==> config.mk <==
export PLATFORM = ihp-sg13g2
export DESIGN_NAME = runner_master
export DESIGN_NICKNAME = d
export VERILOG_FILES = /design/src/rtl/runner_master_pkg.sv /design/src/rtl/runner_master_spi_master_core.sv /design/src/rtl/runner_master.sv
export SDC_FILE = /design/constraint.sdc
export NUM_CORES = 1
export LEC_CHECK = 0
export ABC_AREA = 1
export BUFFER_PORTS_ARGS = -buffer_cell sg13g2_buf_2
export CAP_MARGIN = 0
export CELL_PAD_IN_SITES_DETAIL_PLACEMENT = 0
export CELL_PAD_IN_SITES_GLOBAL_PLACEMENT = 1
export CORE_ASPECT_RATIO = 1.25
export CORE_MARGIN = 25
export CORE_UTILIZATION = 35
export DETAILED_ROUTE_END_ITERATION = 8
export PLACE_DENSITY = 0.62
export SYNTH_ARGS = -nofsm -noshare
export SYNTH_HDL_FRONTEND = slang
export SYNTH_HIERARCHICAL = 1
export SYNTH_SLANG_ARGS = --single-unit
==> constraint.sdc <==
create_clock -name sys_clk -period 1.8 [get_ports sys_clk]
set_input_delay 0.36 -clock sys_clk [delete_from_list [all_inputs] [get_ports sys_clk]]
set_output_delay 0.36 -clock sys_clk [all_outputs]
set_load 0.01 [all_outputs]
==> src/rtl/runner_master_pkg.sv <==
// Shared types and constants for the running-light / SPI master block.
package runner_master_pkg;

    localparam int REG_WIDTH_DEF = 8;
    localparam int LED_WIDTH_DEF = 6;
    localparam int CLK_DIV_DEF   = 4;

    localparam logic [5:0] LED_RESET = 6'b000001;

    typedef enum logic [2:0] {
        IDLE,
        LOAD,
        SHIFT_LO,
        SHIFT_HI,
        DONE
    } spi_state_t;

endpackage

==> src/rtl/runner_master_spi_master_core.sv <==
// SPI mode-0 master, LSB first: one frame of REG_WIDTH bits per start pulse.
// All outputs are registered; the received byte lands in rx_data at DONE.
module spi_master_core
    import runner_master_pkg::*;
#(
    parameter int REG_WIDTH = REG_WIDTH_DEF,
    parameter int LED_WIDTH = LED_WIDTH_DEF,
    parameter int CLK_DIV   = CLK_DIV_DEF
) (
    input  logic                 clk,
    input  logic                 rst,
    input  logic                 start,
    input  logic [LED_WIDTH-1:0] pattern,
    input  logic                 miso,
    output logic                 cs,
    output logic                 sclk,
    output logic                 mosi,
    output logic [REG_WIDTH-1:0] rx_data
);

    localparam int CNT_W = (REG_WIDTH > 1) ? $clog2(REG_WIDTH) : 1;
    localparam int DIV_W = $clog2(CLK_DIV) + 1;
    localparam logic [CNT_W-1:0] CNT_LAST = CNT_W'(REG_WIDTH - 1);
    localparam logic [DIV_W-1:0] DIV_LAST = DIV_W'(CLK_DIV - 1);

    spi_state_t           state;
    logic [REG_WIDTH-1:0] tx_shift;
    logic [REG_WIDTH-1:0] rx_shift;
    logic [CNT_W-1:0]     bit_cnt;
    logic [DIV_W-1:0]     div_cnt;
    logic [CNT_W-1:0]     bit_nxt;

    assign bit_nxt = bit_cnt + CNT_W'(1);

    // Frame FSM: divider, bit counter, shift registers and registered SPI pins.
    // cs/mosi are set on the edge entering LOAD so they are valid during LOAD,
    // and cs is released on the edge entering DONE.
    always_ff @(posedge clk) begin
        if (rst) begin
            state    <= IDLE;
            cs       <= 1'b1;
            sclk     <= 1'b0;
            mosi     <= 1'b0;
            tx_shift <= '0;
            rx_shift <= '0;
            rx_data  <= '0;
            bit_cnt  <= '0;
            div_cnt  <= '0;
        end else begin
            case (state)
                IDLE: begin
                    cs   <= 1'b1;
                    sclk <= 1'b0;
                    if (start) begin
                        tx_shift <= REG_WIDTH'(pattern);
                        cs       <= 1'b0;
                        mosi     <= pattern[0];
                        state    <= LOAD;
                    end
                end
                LOAD: begin
                    bit_cnt <= '0;
                    div_cnt <= '0;
                    state   <= SHIFT_LO;
                end
                SHIFT_LO: begin
                    if (div_cnt == DIV_LAST) begin
                        div_cnt           <= '0;
                        sclk              <= 1'b1;
                        rx_shift[bit_cnt] <= miso;
                        state             <= SHIFT_HI;
                    end else begin
                        div_cnt <= div_cnt + DIV_W'(1);
                    end
                end
                SHIFT_HI: begin
                    if (div_cnt == DIV_LAST) begin
                        div_cnt <= '0;
                        sclk    <= 1'b0;
                        if (bit_cnt == CNT_LAST) begin
                            cs    <= 1'b1;
                            mosi  <= 1'b0;
                            state <= DONE;
                        end else begin
                            bit_cnt <= bit_nxt;
                            mosi    <= tx_shift[bit_nxt];
                            state   <= SHIFT_LO;
                        end
                    end else begin
                        div_cnt <= div_cnt + DIV_W'(1);
                    end
                end
                DONE: begin
                    rx_data <= rx_shift;
                    state   <= IDLE;
                end
                default: state <= IDLE;
            endcase
        end
    end

endmodule

==> src/rtl/runner_master.sv <==
// Running light with button synchronizers; frames the pattern out over SPI.
module runner_master
    import runner_master_pkg::*;
#(
    parameter int REG_WIDTH = REG_WIDTH_DEF,
    parameter int LED_WIDTH = LED_WIDTH_DEF,
    parameter int CLK_DIV   = CLK_DIV_DEF
) (
    input  logic                 sys_clk,
    input  logic                 rstn,
    input  logic                 t_start,
    input  logic                 up,
    output logic [LED_WIDTH-1:0] led,
    output logic                 cs,
    output logic                 sclk,
    output logic                 mosi,
    input  logic                 miso
);

    // Two synchronizer stages plus one history stage per button.
    logic [2:0] up_sync;
    logic [2:0] st_sync;
    logic       up_press;
    logic       st_press;
    logic [REG_WIDTH-1:0] rx_data;

    // Button synchronizers; idle high so reset does not fake a press.
    always_ff @(posedge sys_clk) begin
        if (rstn) begin
            up_sync <= 3'b111;
            st_sync <= 3'b111;
        end else begin
            up_sync <= {up_sync[1:0], up};
            st_sync <= {st_sync[1:0], t_start};
        end
    end

    // Falling edge of the synchronized level = one press, however long the hold.
    assign up_press = up_sync[2] & ~up_sync[1];
    assign st_press = st_sync[2] & ~st_sync[1];

    // LED rotator: left rotate with wrap on each up press.
    always_ff @(posedge sys_clk) begin
        if (rstn) begin
            led <= LED_WIDTH'(LED_RESET);
        end else if (up_press) begin
            led <= {led[LED_WIDTH-2:0], led[LED_WIDTH-1]};
        end
    end

    // Core latches led on the same edge it rotates, so a simultaneous
    // press sends the pre-rotation pattern.
    spi_master_core #(
        .REG_WIDTH (REG_WIDTH),
        .LED_WIDTH (LED_WIDTH),
        .CLK_DIV   (CLK_DIV)
    ) u_spi (
        .clk     (sys_clk),
        .rst     (rstn),
        .start   (st_press),
        .pattern (led),
        .miso    (miso),
        .cs      (cs),
        .sclk    (sclk),
        .mosi    (mosi),
        .rx_data (rx_data)
    );

endmodule

* Word level (Yosys, flattened, before mapping)
Index checks and enable logic that the tools add are counted.
** Operators by class
- Add/subtract/negate cells :: 2
- Multipliers :: 0
- Div/mod/pow operators :: 0
- $lt $le $gt $ge :: 1
- Equality and inequality tests :: 10
- Shifts and indexed selects :: 0
- Mux-type cells :: 23
- Bitwise gates (word level) :: 4
- Reductions and logical operators :: 12
** Operator list (number)
- $mux 3 :: 7
- $reduce_and 3->1 :: 5
- $pmux 3 s2 :: 2
- $pmux 3 s4 :: 1
- $eq 3x2->1 const B :: 3
- $mux 1 :: 9
- $add 3x1->3 const B :: 2
- $ne 2x1->1 const B :: 3
- $reduce_bool 2->1 :: 3
- $lt 3x4->1 const B :: 1
- $ne 2x2->1 const B :: 2
- $pmux 1 s2 :: 2
- $bmux 1 s3 :: 1
- $eq 3x1->1 const B :: 1
- $eq 3x3->1 const B :: 1
- $logic_not 3->1 :: 1
- $pmux 1 s3 :: 1
- $reduce_bool 3->1 :: 1
- $and 1x1->1 :: 2
- $not 1->1 :: 2
- $reduce_and 2->1 :: 1
- $reduce_or 2->1 :: 1
** Storage, ports and cells
- Register bits after elaboration :: 30
- Bits in latches :: 0
- Memory bits (writable) :: 0
- ROM bits :: 0
- Bits of input ports :: 5
- Output and inout bits :: 9
- Logic and storage cells :: 62
- Memories kept :: 0

* Logic depth before layout (Yosys ltp)
Gate-level depths: netlist of run 1.
- Word-level depth :: 6
- Depth in mapped cells :: 9
- Mapped depth without buffers :: 9

* Modules after synthesis
Netlist of run 1, hierarchy kept.
** Modules (own cells, without submodules)
- spi_master_core :: instances 1, cells an instance 217, area each 3144.4 sq um, seq. area each 1665.6 sq um
- runner_master :: instances 1, cells an instance 54, area each 936.2 sq um, seq. area each 587.9 sq um

* Least setup slack after synthesis of run 1
No wires, ideal clock.
- Kind :: input to register
- Start point :: input rstn
- End point :: register u_spi.tx_shift[5]
- Setup time :: 0.123 ns
- Arrival time :: 0.797 ns
- Required time :: 1.677 ns
- Path slack :: 0.879 ns
- Stages on the path :: 5
- Buffers on the path :: 2
- Cells stage by stage :: buf_2 inv_1 buf_2 o21ai_1 a21oi_1
** RTL lines
- from (decl) :: line runner_master.sv:10 : input logic rstn,
- to (signal assigned) :: line runner_master_spi_master_core.sv:55 : tx_shift <= REG_WIDTH'(pattern);
- to (decl) :: line runner_master_spi_master_core.sv:27 : logic [REG_WIDTH-1:0] tx_shift;

* Final worst setup path of run 1
- Start point :: register u_spi.state[2]
- End point :: register u_spi.tx_shift[0]
** On the way
- Word-level cells in the longest chain between the ends :: 2
** RTL lines
- from (decl) :: line runner_master_spi_master_core.sv:26 : spi_state_t state;
- from (signal assigned) :: line runner_master_spi_master_core.sv:40 : state <= IDLE;
- from (signal assigned) :: line runner_master_spi_master_core.sv:58 : state <= LOAD;
- from (signal assigned) :: line runner_master_spi_master_core.sv:64 : state <= SHIFT_LO;
- $logic_not 3->1 :: line runner_master_spi_master_core.sv:50 : case (state)
- $reduce_and 2->1 (no line)
No other way between the ends.
A chain may end at the register's enable or synchronous reset.

==> metrics.csv, run 1 <==
metric,value,unit
crit path time final,1.06,ns
Sequential Power Share,0.615,
status,"finished, final reports clean",
pre-CTS WS,0.704,ns
initial antenna violation count,0,
core box area,0.00744,sq mm
ANT cells,0,
CTS resizes,0,
Final Worst Setup Slack,0.745,ns
setup bufs post-CTS,0,
total die area,0.0193,sq mm
Post-Route Setup TNS,0,ns
Die X,129,um
worst skew pair latency,0.22,ns
# rows,25,
logic gate share of total power,0.180,
n_taps,0,
vias in the first global route,1164,
buffers plus inverters on the worst setup path,2,
Syn Std Cell Area,0.00276,sq mm
Final ANT Viol Nets,0,
Syn Inst Count,190,
total CTS buffers,9,
Die Ht,149,um
number of vias per cell,4.85,
first-pass GRT wire length,6690,um
"Warnings, synthesis",4,
CP startpoint kind,flip-flop,
total number of vias,1159,
crit path DAT,1.16,ns
Sw Pwr,391,uW
Starting Density,0.371,
unrepaired setup endpoints after global routing,no,
max-fanout violation count,0,
internal power,1.30,mW
Clock Skew,0.00595,ns
First-pass DRT Iterations,4,
final setup violation count,0,
fin nets,244,
GPL Wtd Cong,0.453,
PortBufs,12,
CTS root buffer,buf_4,
Detailed Place HPWL,3230,um
gr usage total,0.0329,
Max VDD drop,5.84,mV
total wire length,4140,um
WS Path Type,reg2reg,
total congestion overflow,0,
DRC,0,
slowest CP cell,dfrbpq_1,
Slew Limit Headroom,0.922,
First DRT Iteration DRCs,41,
final worst-path cycle share,0.586,
Fin. Hold Viols,0,
# Max-Cap Violations,0,
Pwr Density,532,mW/mm^2
leakage,271,nW
Clock power frac,0.205,
fraction of layout cells with a size suffix above 1,0.155,
largest net degree at the start of global routing,9,
# IOs,14,
Clock Path Buffers,2,
Clock Sink Count,30,
hold buffer count at CTS,0,
Area growth syn-to-layout,14.9,%
Fmax,947,MHz
critical-path cell list,nor2_2 > nand2_1 > inv_1 > nand2_2 > buf_1 > o21ai_1 > a21oi_1,
CP endpoint kind,flip-flop,
synthesized area per cell,14.5,sq um
Max Slew Vio Count,0,
"slowest stage delay, CP",0.21,ns
Critical Path RT,1.90,ns
Worst-path clk slew,0.04,ns
Hold Path Class,reg2reg,
CTS tree,built,
cell family with the largest share of critical-path delay,simple AND/OR/NAND/NOR gates,
H-tree levels,3,
Sw Ratio,0.232,
CP max FO,7,
transition time of the tightest slew-check pin,0.195,ns
post-DR wirelength/cell,17.3,um
## per-stage QoR
stage                      util  hold slack [ns]  power [mW]  cell area [sq um]  instances
after detailed placement  0.407            0.260        1.35               3030        228
after floorplan               -            0.253        1.28               2960        218
after global placement    0.407            0.254        1.35               3030        228
after global routing      0.426            0.277        1.79               3170        239
final                     0.426            0.271        1.69               3170        239
after CTS                 0.426            0.270        1.71               3170        239
## area by class of cell
cell class | count | area [sq um]
fillers | 501 | 4270
flip-flops and latches | 30 | 1470
multi-input cells | 123 | 1030
tie cells | 30 | 218
inverters | 30 | 176
clock buffers | 9 | 131
repair buffers | 15 | 131
clock inverters | 2 | 10.9
## path summary, 6_finish.rpt
path	start	endpoint	slack, ns	depth (start not counted)
setup / recovery	u_spi/state[2]	u_spi/tx_shift[0]	0.74	7
hold / removal	st_sync[0]	st_sync[1]	0.27	1
setup reg to reg	u_spi/state[2]	u_spi/tx_shift[0]	0.74	7
hold reg to reg	st_sync[0]	st_sync[1]	0.27	1
## flip-flops by register name, indices dropped and copies added, names as in the netlist
| register | flops |
|---|---|
| up_sync | 3 |
| u_spi/sclk | 1 |
| u_spi/mosi | 1 |
| led | 6 |
| u_spi/bit_cnt | 3 |
| u_spi/state | 3 |
| u_spi/cs | 1 |
| st_sync | 3 |
| u_spi/div_cnt | 3 |
| u_spi/tx_shift | 6 |
## power groups by stage
| stage | clock network, mW | registers, mW | logic (mW) |
|---|---|---|---|
| 6_report | 0.346 | 1.04 | 0.304 |
| 5_1_grt | 0.393 | 1.05 | 0.349 |
| 4_1_cts | 0.362 | 1.04 | 0.306 |
| 3_5_place_dp | 0 | 1.05 | 0.306 |
| 3_3_place_gp | 0 | 1.05 | 0.307 |
| 2_1_floorplan | 0 | 1.04 | 0.233 |
## cell usage in the layout, fill, tap and decap left out, types with 3 or more instances in the layout
master     n
a21oi_1   13
buf_1      3
buf_2     12
buf_4      9
dfrbpq_1  30
inv_1     27
inv_2      4
nand2_1   46
nand2_2    5
nand2b_1   7
nand3_1    7
nor2_1    17
nor2_2     6
nor2b_1    7
nor3_1     4
o21ai_1    9
tiehi     30
## routing by layer
metal / wire length, um / GRT usage / up-vias
Metal2: 2270 / 0.0837 / 476
Metal5: 0 / 0 / -
Metal4: 118 / 0 / 0
Metal1: - / - / 672
Metal3: 1740 / 0.0511 / 11
Power figures use the tool's default switching activity.
==> inputs of run 2 (changes only) <==
==> constraint.sdc (replaced) <==
create_clock -name sys_clk -period 0.99 [get_ports sys_clk]
set_input_delay 0.198 -clock sys_clk [delete_from_list [all_inputs] [get_ports sys_clk]]
set_output_delay 0.198 -clock sys_clk [all_outputs]
set_load 0.01 [all_outputs]
==> metrics.csv, run 2 (synthesis gave the netlist of run 1 again) <==
metric,value,unit,change
CP endpoint kind,flip-flop,,unchanged
total number of vias,1193,,was 1159
Final Worst Setup Slack,0.0852,ns,was 0.745 ns
Max VDD drop,7.28,mV,was 5.84 mV
total CTS buffers,9,,unchanged
ANT cells,0,,unchanged
Cells after DPL,232,,was 228
worst skew pair latency,0.22,ns,about the same
fin nets,252,,was 244
first-pass GRT wire length,6740,um,was 6690 um
buffers plus inverters on the worst setup path,3,,was 2
Critical Path RT,1.10,ns,was 1.90 ns
total congestion overflow,0,,unchanged
Pwr Density,963,mW/mm^2,was 532 mW/mm^2
slowest CP cell,dfrbpq_1,,unchanged
CP startpoint kind,flip-flop,,unchanged
crit path DAT,1.02,ns,was 1.16 ns
H-tree levels,3,,unchanged
DRC,0,,unchanged
fillers,505,,was 501
GR Util Metal2,0.0835,,was 0.0837
initial antenna violation count,0,,unchanged
Area growth syn-to-layout,17.9,%,was 14.9%
CTS root buffer,buf_4,,unchanged
Final ANT Viol Nets,0,,unchanged
# Max-Cap Violations,0,,unchanged
# IOs,14,,unchanged
# rows,25,,unchanged
Fmax,1110,MHz,was 947 MHz
transition time of the tightest slew-check pin,0.176,ns,was 0.195 ns
post-DR wirelength/cell,17.0,um,was 17.3 um
fin cells,247,,was 239
Die X,129,um,unchanged
cell family with the largest share of critical-path delay,simple AND/OR/NAND/NOR gates,,unchanged
Starting Density,0.371,,unchanged
PortBufs,12,,unchanged
status,"finished, final reports clean",,unchanged
gr usage total,0.0339,,was 0.0329
First DRT Iteration DRCs,50,,was 41
final instance area,0.00325,sq mm,was 0.00317 sq mm
top flop regs,"led x6, u_spi/tx_shift x6",,unchanged
final setup violation count,0,,unchanged
Clock Skew,0.00312,ns,was 0.00595 ns
critical-path cell list,inv_2 > nand2_2 > nor2_2 > inv_2 > buf_1 > nand2_1 > nand3_1 > nor2_1 > nor2_1,,was nor2_2 > nand2_1 > inv_1 > nand2_2 > buf_1 > o21ai_1 > a21oi_1
"Cell Area, Placed",0.00306,sq mm,was 0.00303 sq mm
vias in the first global route,1153,,was 1164
unrepaired setup endpoints after global routing,yes,,was no
First-pass DRT Iterations,4,,unchanged
total wire length,4190,um,was 4140 um
largest net degree at the start of global routing,9,,unchanged
CP max FO,5,,was 7
Detailed Place HPWL,3210,um,was 3230 um
n_taps,0,,unchanged
Metal3 GRT Util,0.0549,,was 0.0511
pre-CTS WS,0.0459,ns,was 0.704 ns
Clock Path Buffers,2,,unchanged
hold buffer count at CTS,0,,unchanged
Clock Sink Count,30,,unchanged
Sequential Area,0.00147,sq mm,about the same
total die area,0.0193,sq mm,unchanged
crit path time final,0.905,ns,was 1.06 ns
final worst-path cycle share,0.914,,was 0.586
Worst-path clk slew,0.04,ns,about the same
GRT busiest layer,Metal2,,unchanged
number of vias per cell,4.83,,was 4.85
leakage,265,nW,was 271 nW
WS Path Type,reg2reg,,unchanged
Hold Path Class,in2reg,,was reg2reg
Post-Route Setup TNS,0,ns,unchanged
Max Slew Vio Count,0,,unchanged
Fin. Hold Viols,0,,unchanged
fraction of layout cells with a size suffix above 1,0.178,,was 0.155
"commonest non-fill, non-tap cell in the layout",nand2_1,,unchanged
GPL Wtd Cong,0.452,,was 0.453
CTS tree,built,,unchanged
"commonest non-fill, non-tap cells in the layout","nand2_1, tiehi, dfrbpq_1, inv_1, nor2_1",,"was nand2_1, dfrbpq_1, tiehi, inv_1, nor2_1"
max-fanout violation count,0,,unchanged
core box area,0.00744,sq mm,unchanged
Slew Limit Headroom,0.930,,was 0.922
"slowest stage delay, CP",0.20,ns,was 0.21 ns
Die Ht,149,um,unchanged
area of the multi-input gates,0.00105,sq mm,was 0.00103 sq mm
Metal4 usage,0,,unchanged
==> run 2: power by group <==
group / internal [mW] / switching (mW)
Combinational: 0.235 / 0.376
Sequential: 1.82 / 0.0688
Clock: 0.337 / 0.295
==> run 2: per-stage QoR <==
stage          utilization  hold WS [ns]  total power, mW
2_1_floorplan            -         0.253             2.32
3_3_place_gp         0.412         0.253             2.48
3_5_place_dp         0.412         0.260             2.49
4_1_cts              0.431         0.118             3.14
5_1_grt              0.437         0.111             3.32
6_report             0.437         0.132             3.13
==> run 2: cell type report <==
class / instances / share of cell area
clock buffers: 9 / 0.0402
inverters: 30 / 0.0541
clock inverters: 2 / 0.00335
multi-input cells: 123 / 0.321
tie cells: 30 / 0.0670
repair buffers: 23 / 0.0608
flip-flops and latches: 30 / 0.453
==> run 2: final timing paths <==
check | startpoint | endpoint | slack, ns | cells past startpoint
worst min register to register | st_sync[0] | st_sync[1] | 0.27 | 1
worst max-delay path | u_spi/state[2] | u_spi/mosi | 0.09 | 9
worst min-delay path | up | up_sync[0] | 0.13 | 2
worst max register to register | u_spi/state[2] | u_spi/mosi | 0.09 | 9
==> run 2: metal layers <==
layer   routed length, um  up-vias  share of wire
Metal1                  -      692              -
Metal2               2360      485           0.56
Metal3               1790       16           0.43
Metal4                 43        0          0.010
Metal5                  0        -              0
==> run 2: timing repair <==
item,4_1_cts,5_1_grt
gates resized for setup,0,5
setup endpoints to repair,0,6
setup buffers,0,4
==> inputs of run 3 (changes only) <==
--- a/config.mk
+++ b/config.mk
@@ -14,7 +14,7 @@
 export CORE_MARGIN = 25
 export CORE_UTILIZATION = 35
 export DETAILED_ROUTE_END_ITERATION = 8
-export PLACE_DENSITY = 0.62
+export PLACE_DENSITY = 0.65
 export SYNTH_ARGS = -nofsm -noshare
 export SYNTH_HDL_FRONTEND = slang
 export SYNTH_HIERARCHICAL = 1
==> constraint.sdc (replaced) <==
create_clock -name sys_clk -period 0.8 [get_ports sys_clk]
set_input_delay 0.16 -clock sys_clk [delete_from_list [all_inputs] [get_ports sys_clk]]
set_output_delay 0.16 -clock sys_clk [all_outputs]
set_load 0.01 [all_outputs]
==> metrics.csv, run 3 (synthesis gave the netlist of run 1 again) <==
metric,value,unit,change
CP startpoint kind,flip-flop,,unchanged
Hold Path Class,in2reg,,unchanged
initial antenna violation count,0,,unchanged
First-pass DRT Iterations,4,,unchanged
total congestion overflow,0,,unchanged
Final Worst Setup Slack,-0.0838,ns,was 0.0852 ns
top flop regs,"led x6, u_spi/tx_shift x6",,unchanged
total number of vias,1328,,was 1193
largest net degree at the start of global routing,9,,unchanged
hold_sp,up,,unchanged
internal power,3.17,mW,was 2.39 mW
r2r endpoint,u_spi/bit_cnt[1],,was u_spi/mosi
Critical Path RT,0.90,ns,was 1.10 ns
Final ANT Viol Nets,0,,unchanged
Sequential Power Share,0.552,,was 0.603
fraction of layout cells with a size suffix above 1,0.256,,was 0.178
H-tree levels,3,,unchanged
Clock Sink Count,30,,unchanged
total wire length,4700,um,was 4190 um
gr usage total,0.0375,,was 0.0339
fin nets,282,,was 252
DRC,0,,unchanged
r2r startpoint,u_spi/state[2],,unchanged
Sw Pwr,1.05,mW,was 740 uW
"commonest non-fill, non-tap cells in the layout","nand2_1, buf_1, tiehi, dfrbpq_1, inv_1",,"was nand2_1, tiehi, dfrbpq_1, inv_1, nor2_1"
transition time of the tightest slew-check pin,0.147,ns,was 0.176 ns
Metal4 WL post-DR,81,um,was 43 um
Sw Ratio,0.249,,was 0.236
Cells after DPL,259,,was 232
crit path time final,0.884,ns,was 0.905 ns
final worst-path cycle share,1.10,,was 0.914
CP endpoint kind,flip-flop,,unchanged
ANT cells,0,,unchanged
worst min-delay path endpoint,up_sync[0],,unchanged
Area growth syn-to-layout,30.7,%,was 17.9%
# rows,25,,unchanged
Max Slew Vio Count,0,,unchanged
crit path DAT,0.98,ns,was 1.02 ns
total die area,0.0193,sq mm,unchanged
leakage,251,nW,was 265 nW
hold buffer count at CTS,0,,unchanged
final setup violation count,10,,was 0
r2r setup slk,-0.08,ns,was 0.09 ns
PortBufs,12,,unchanged
R2R depth,7,,was 9
unrepaired setup endpoints after global routing,yes,,unchanged
first-pass GRT wire length,7820,um,was 6740 um
Starting Density,0.371,,unchanged
number of vias per cell,4.79,,was 4.83
Clock Path Buffers,2,,unchanged
Fin. Hold Viols,0,,unchanged
First DRT Iteration DRCs,43,,was 50
Die X,129,um,unchanged
core box area,0.00744,sq mm,unchanged
vias in the first global route,1375,,was 1153
logic gate share of total power,0.262,,was 0.195
fin cells,277,,was 247
Hold Slack,0.0920,ns,was 0.132 ns
Metal3 WL,1910,um,was 1790 um
# Max-Cap Violations,0,,unchanged
total CTS buffers,9,,unchanged
Slew Limit Headroom,0.941,,was 0.930
WL Metal2,2710,um,was 2360 um
# IOs,14,,unchanged
Detailed Place HPWL,3530,um,was 3210 um
Clock power frac,0.185,,was 0.202
CTS tree,built,,unchanged
worst skew pair latency,0.23,ns,was 0.22 ns
Clock Skew,0.00419,ns,was 0.00312 ns
GPL Wtd Cong,0.474,,was 0.452
CTS root buffer,buf_4,,unchanged
status,"complete, but fails checks",,"was finished, final reports clean"
WS Path Type,reg2reg,,unchanged
Max VDD drop,9.61,mV,was 7.28 mV
Pwr Density,1170,mW/mm^2,was 963 mW/mm^2
Die Ht,149,um,unchanged
post-DR wirelength/cell,17.0,um,about the same
n_taps,0,,unchanged
Fmax,1130,MHz,was 1110 MHz
"commonest non-fill, non-tap cell in the layout",nand2_1,,unchanged
failing checks,setup timing,,
Worst-path clk slew,0.04,ns,about the same
Hold Path Cell Cnt,2,,unchanged
max-fanout violation count,0,,unchanged
CP max FO,4,,was 5
Post-Route Setup TNS,-0.526,ns,was 0 ns
## run 3: cell count changes in the layout (fill, tap and decap cells not counted), moves of 5 or more
cell	previous run	this run
nand2_1	45	40
nor2_1	16	11
nor2_2	7	12
nand2_2	6	11
buf_1	9	33
## run 3: power groups by stage
stage | Combinational, mW | Sequential [mW] | Clock (mW)
finish | 1.11 | 2.33 | 0.782
global route | 1.25 | 2.34 | 0.897
CTS | 1.00 | 2.33 | 0.823
detailed placement | 0.877 | 2.34 | 0
global placement | 0.870 | 2.33 | 0
floorplan | 0.532 | 2.35 | 0
## run 3: layout make-up
class / instances / area, sq um
clock buffer: 9 / 131
clock inverter: 2 / 10.9
fill: 471 / 3830
inverter: 30 / 185
multi-input combinational: 123 / 1110
sequential: 30 / 1480
tie: 30 / 218
timing repair buffer: 53 / 470
## run 3: worst max-delay path by stage
stage / start / to / cells after the start
detailed placement: u_spi/state[2] / u_spi/bit_cnt[1] / 7
floorplan: u_spi/state[2] / u_spi/mosi / 9
CTS: u_spi/state[2] / u_spi/mosi / 9
finish: u_spi/state[2] / u_spi/bit_cnt[1] / 7
global route: u_spi/state[2] / u_spi/bit_cnt[1] / 8
global placement: u_spi/state[2] / u_spi/mosi / 9
## run 3: critical path, cell delays in order, from the launching register on
cell      delay, ns
dfrbpq_2       0.20
inv_2          0.03
nand2_2        0.06
nor2_2         0.11
nand2_1        0.14
nand2_2        0.09
nand2_1        0.07
a21oi_1        0.07
## run 3: repair_timing
action	CTS	global route
hold endpoints to repair	0	0
setup buffers	8	1
setup endpoints to repair	14	19
pin swaps	7	3
gates resized for setup	20	9
## run 3: through the flow
step	utilization	instance area, sq um	power [mW]	setup WS [ns]
after global placement	0.443	3290	3.20	-0.0779
after CTS	0.477	3550	4.16	-0.0624
after detailed placement	0.443	3290	3.22	-0.109
after floorplan	-	2970	2.88	0.00514
after global routing	0.485	3610	4.50	-0.141
final	0.485	3610	4.22	-0.0838
## run 3: layer usage
layer   track usage  vias to the layer above  part of all wire
Metal3       0.0565                       14              0.41
Metal1            -                      755                 -
Metal4            0                        0             0.017
Metal2       0.0981                      559              0.58
Metal5            0                        -                 0
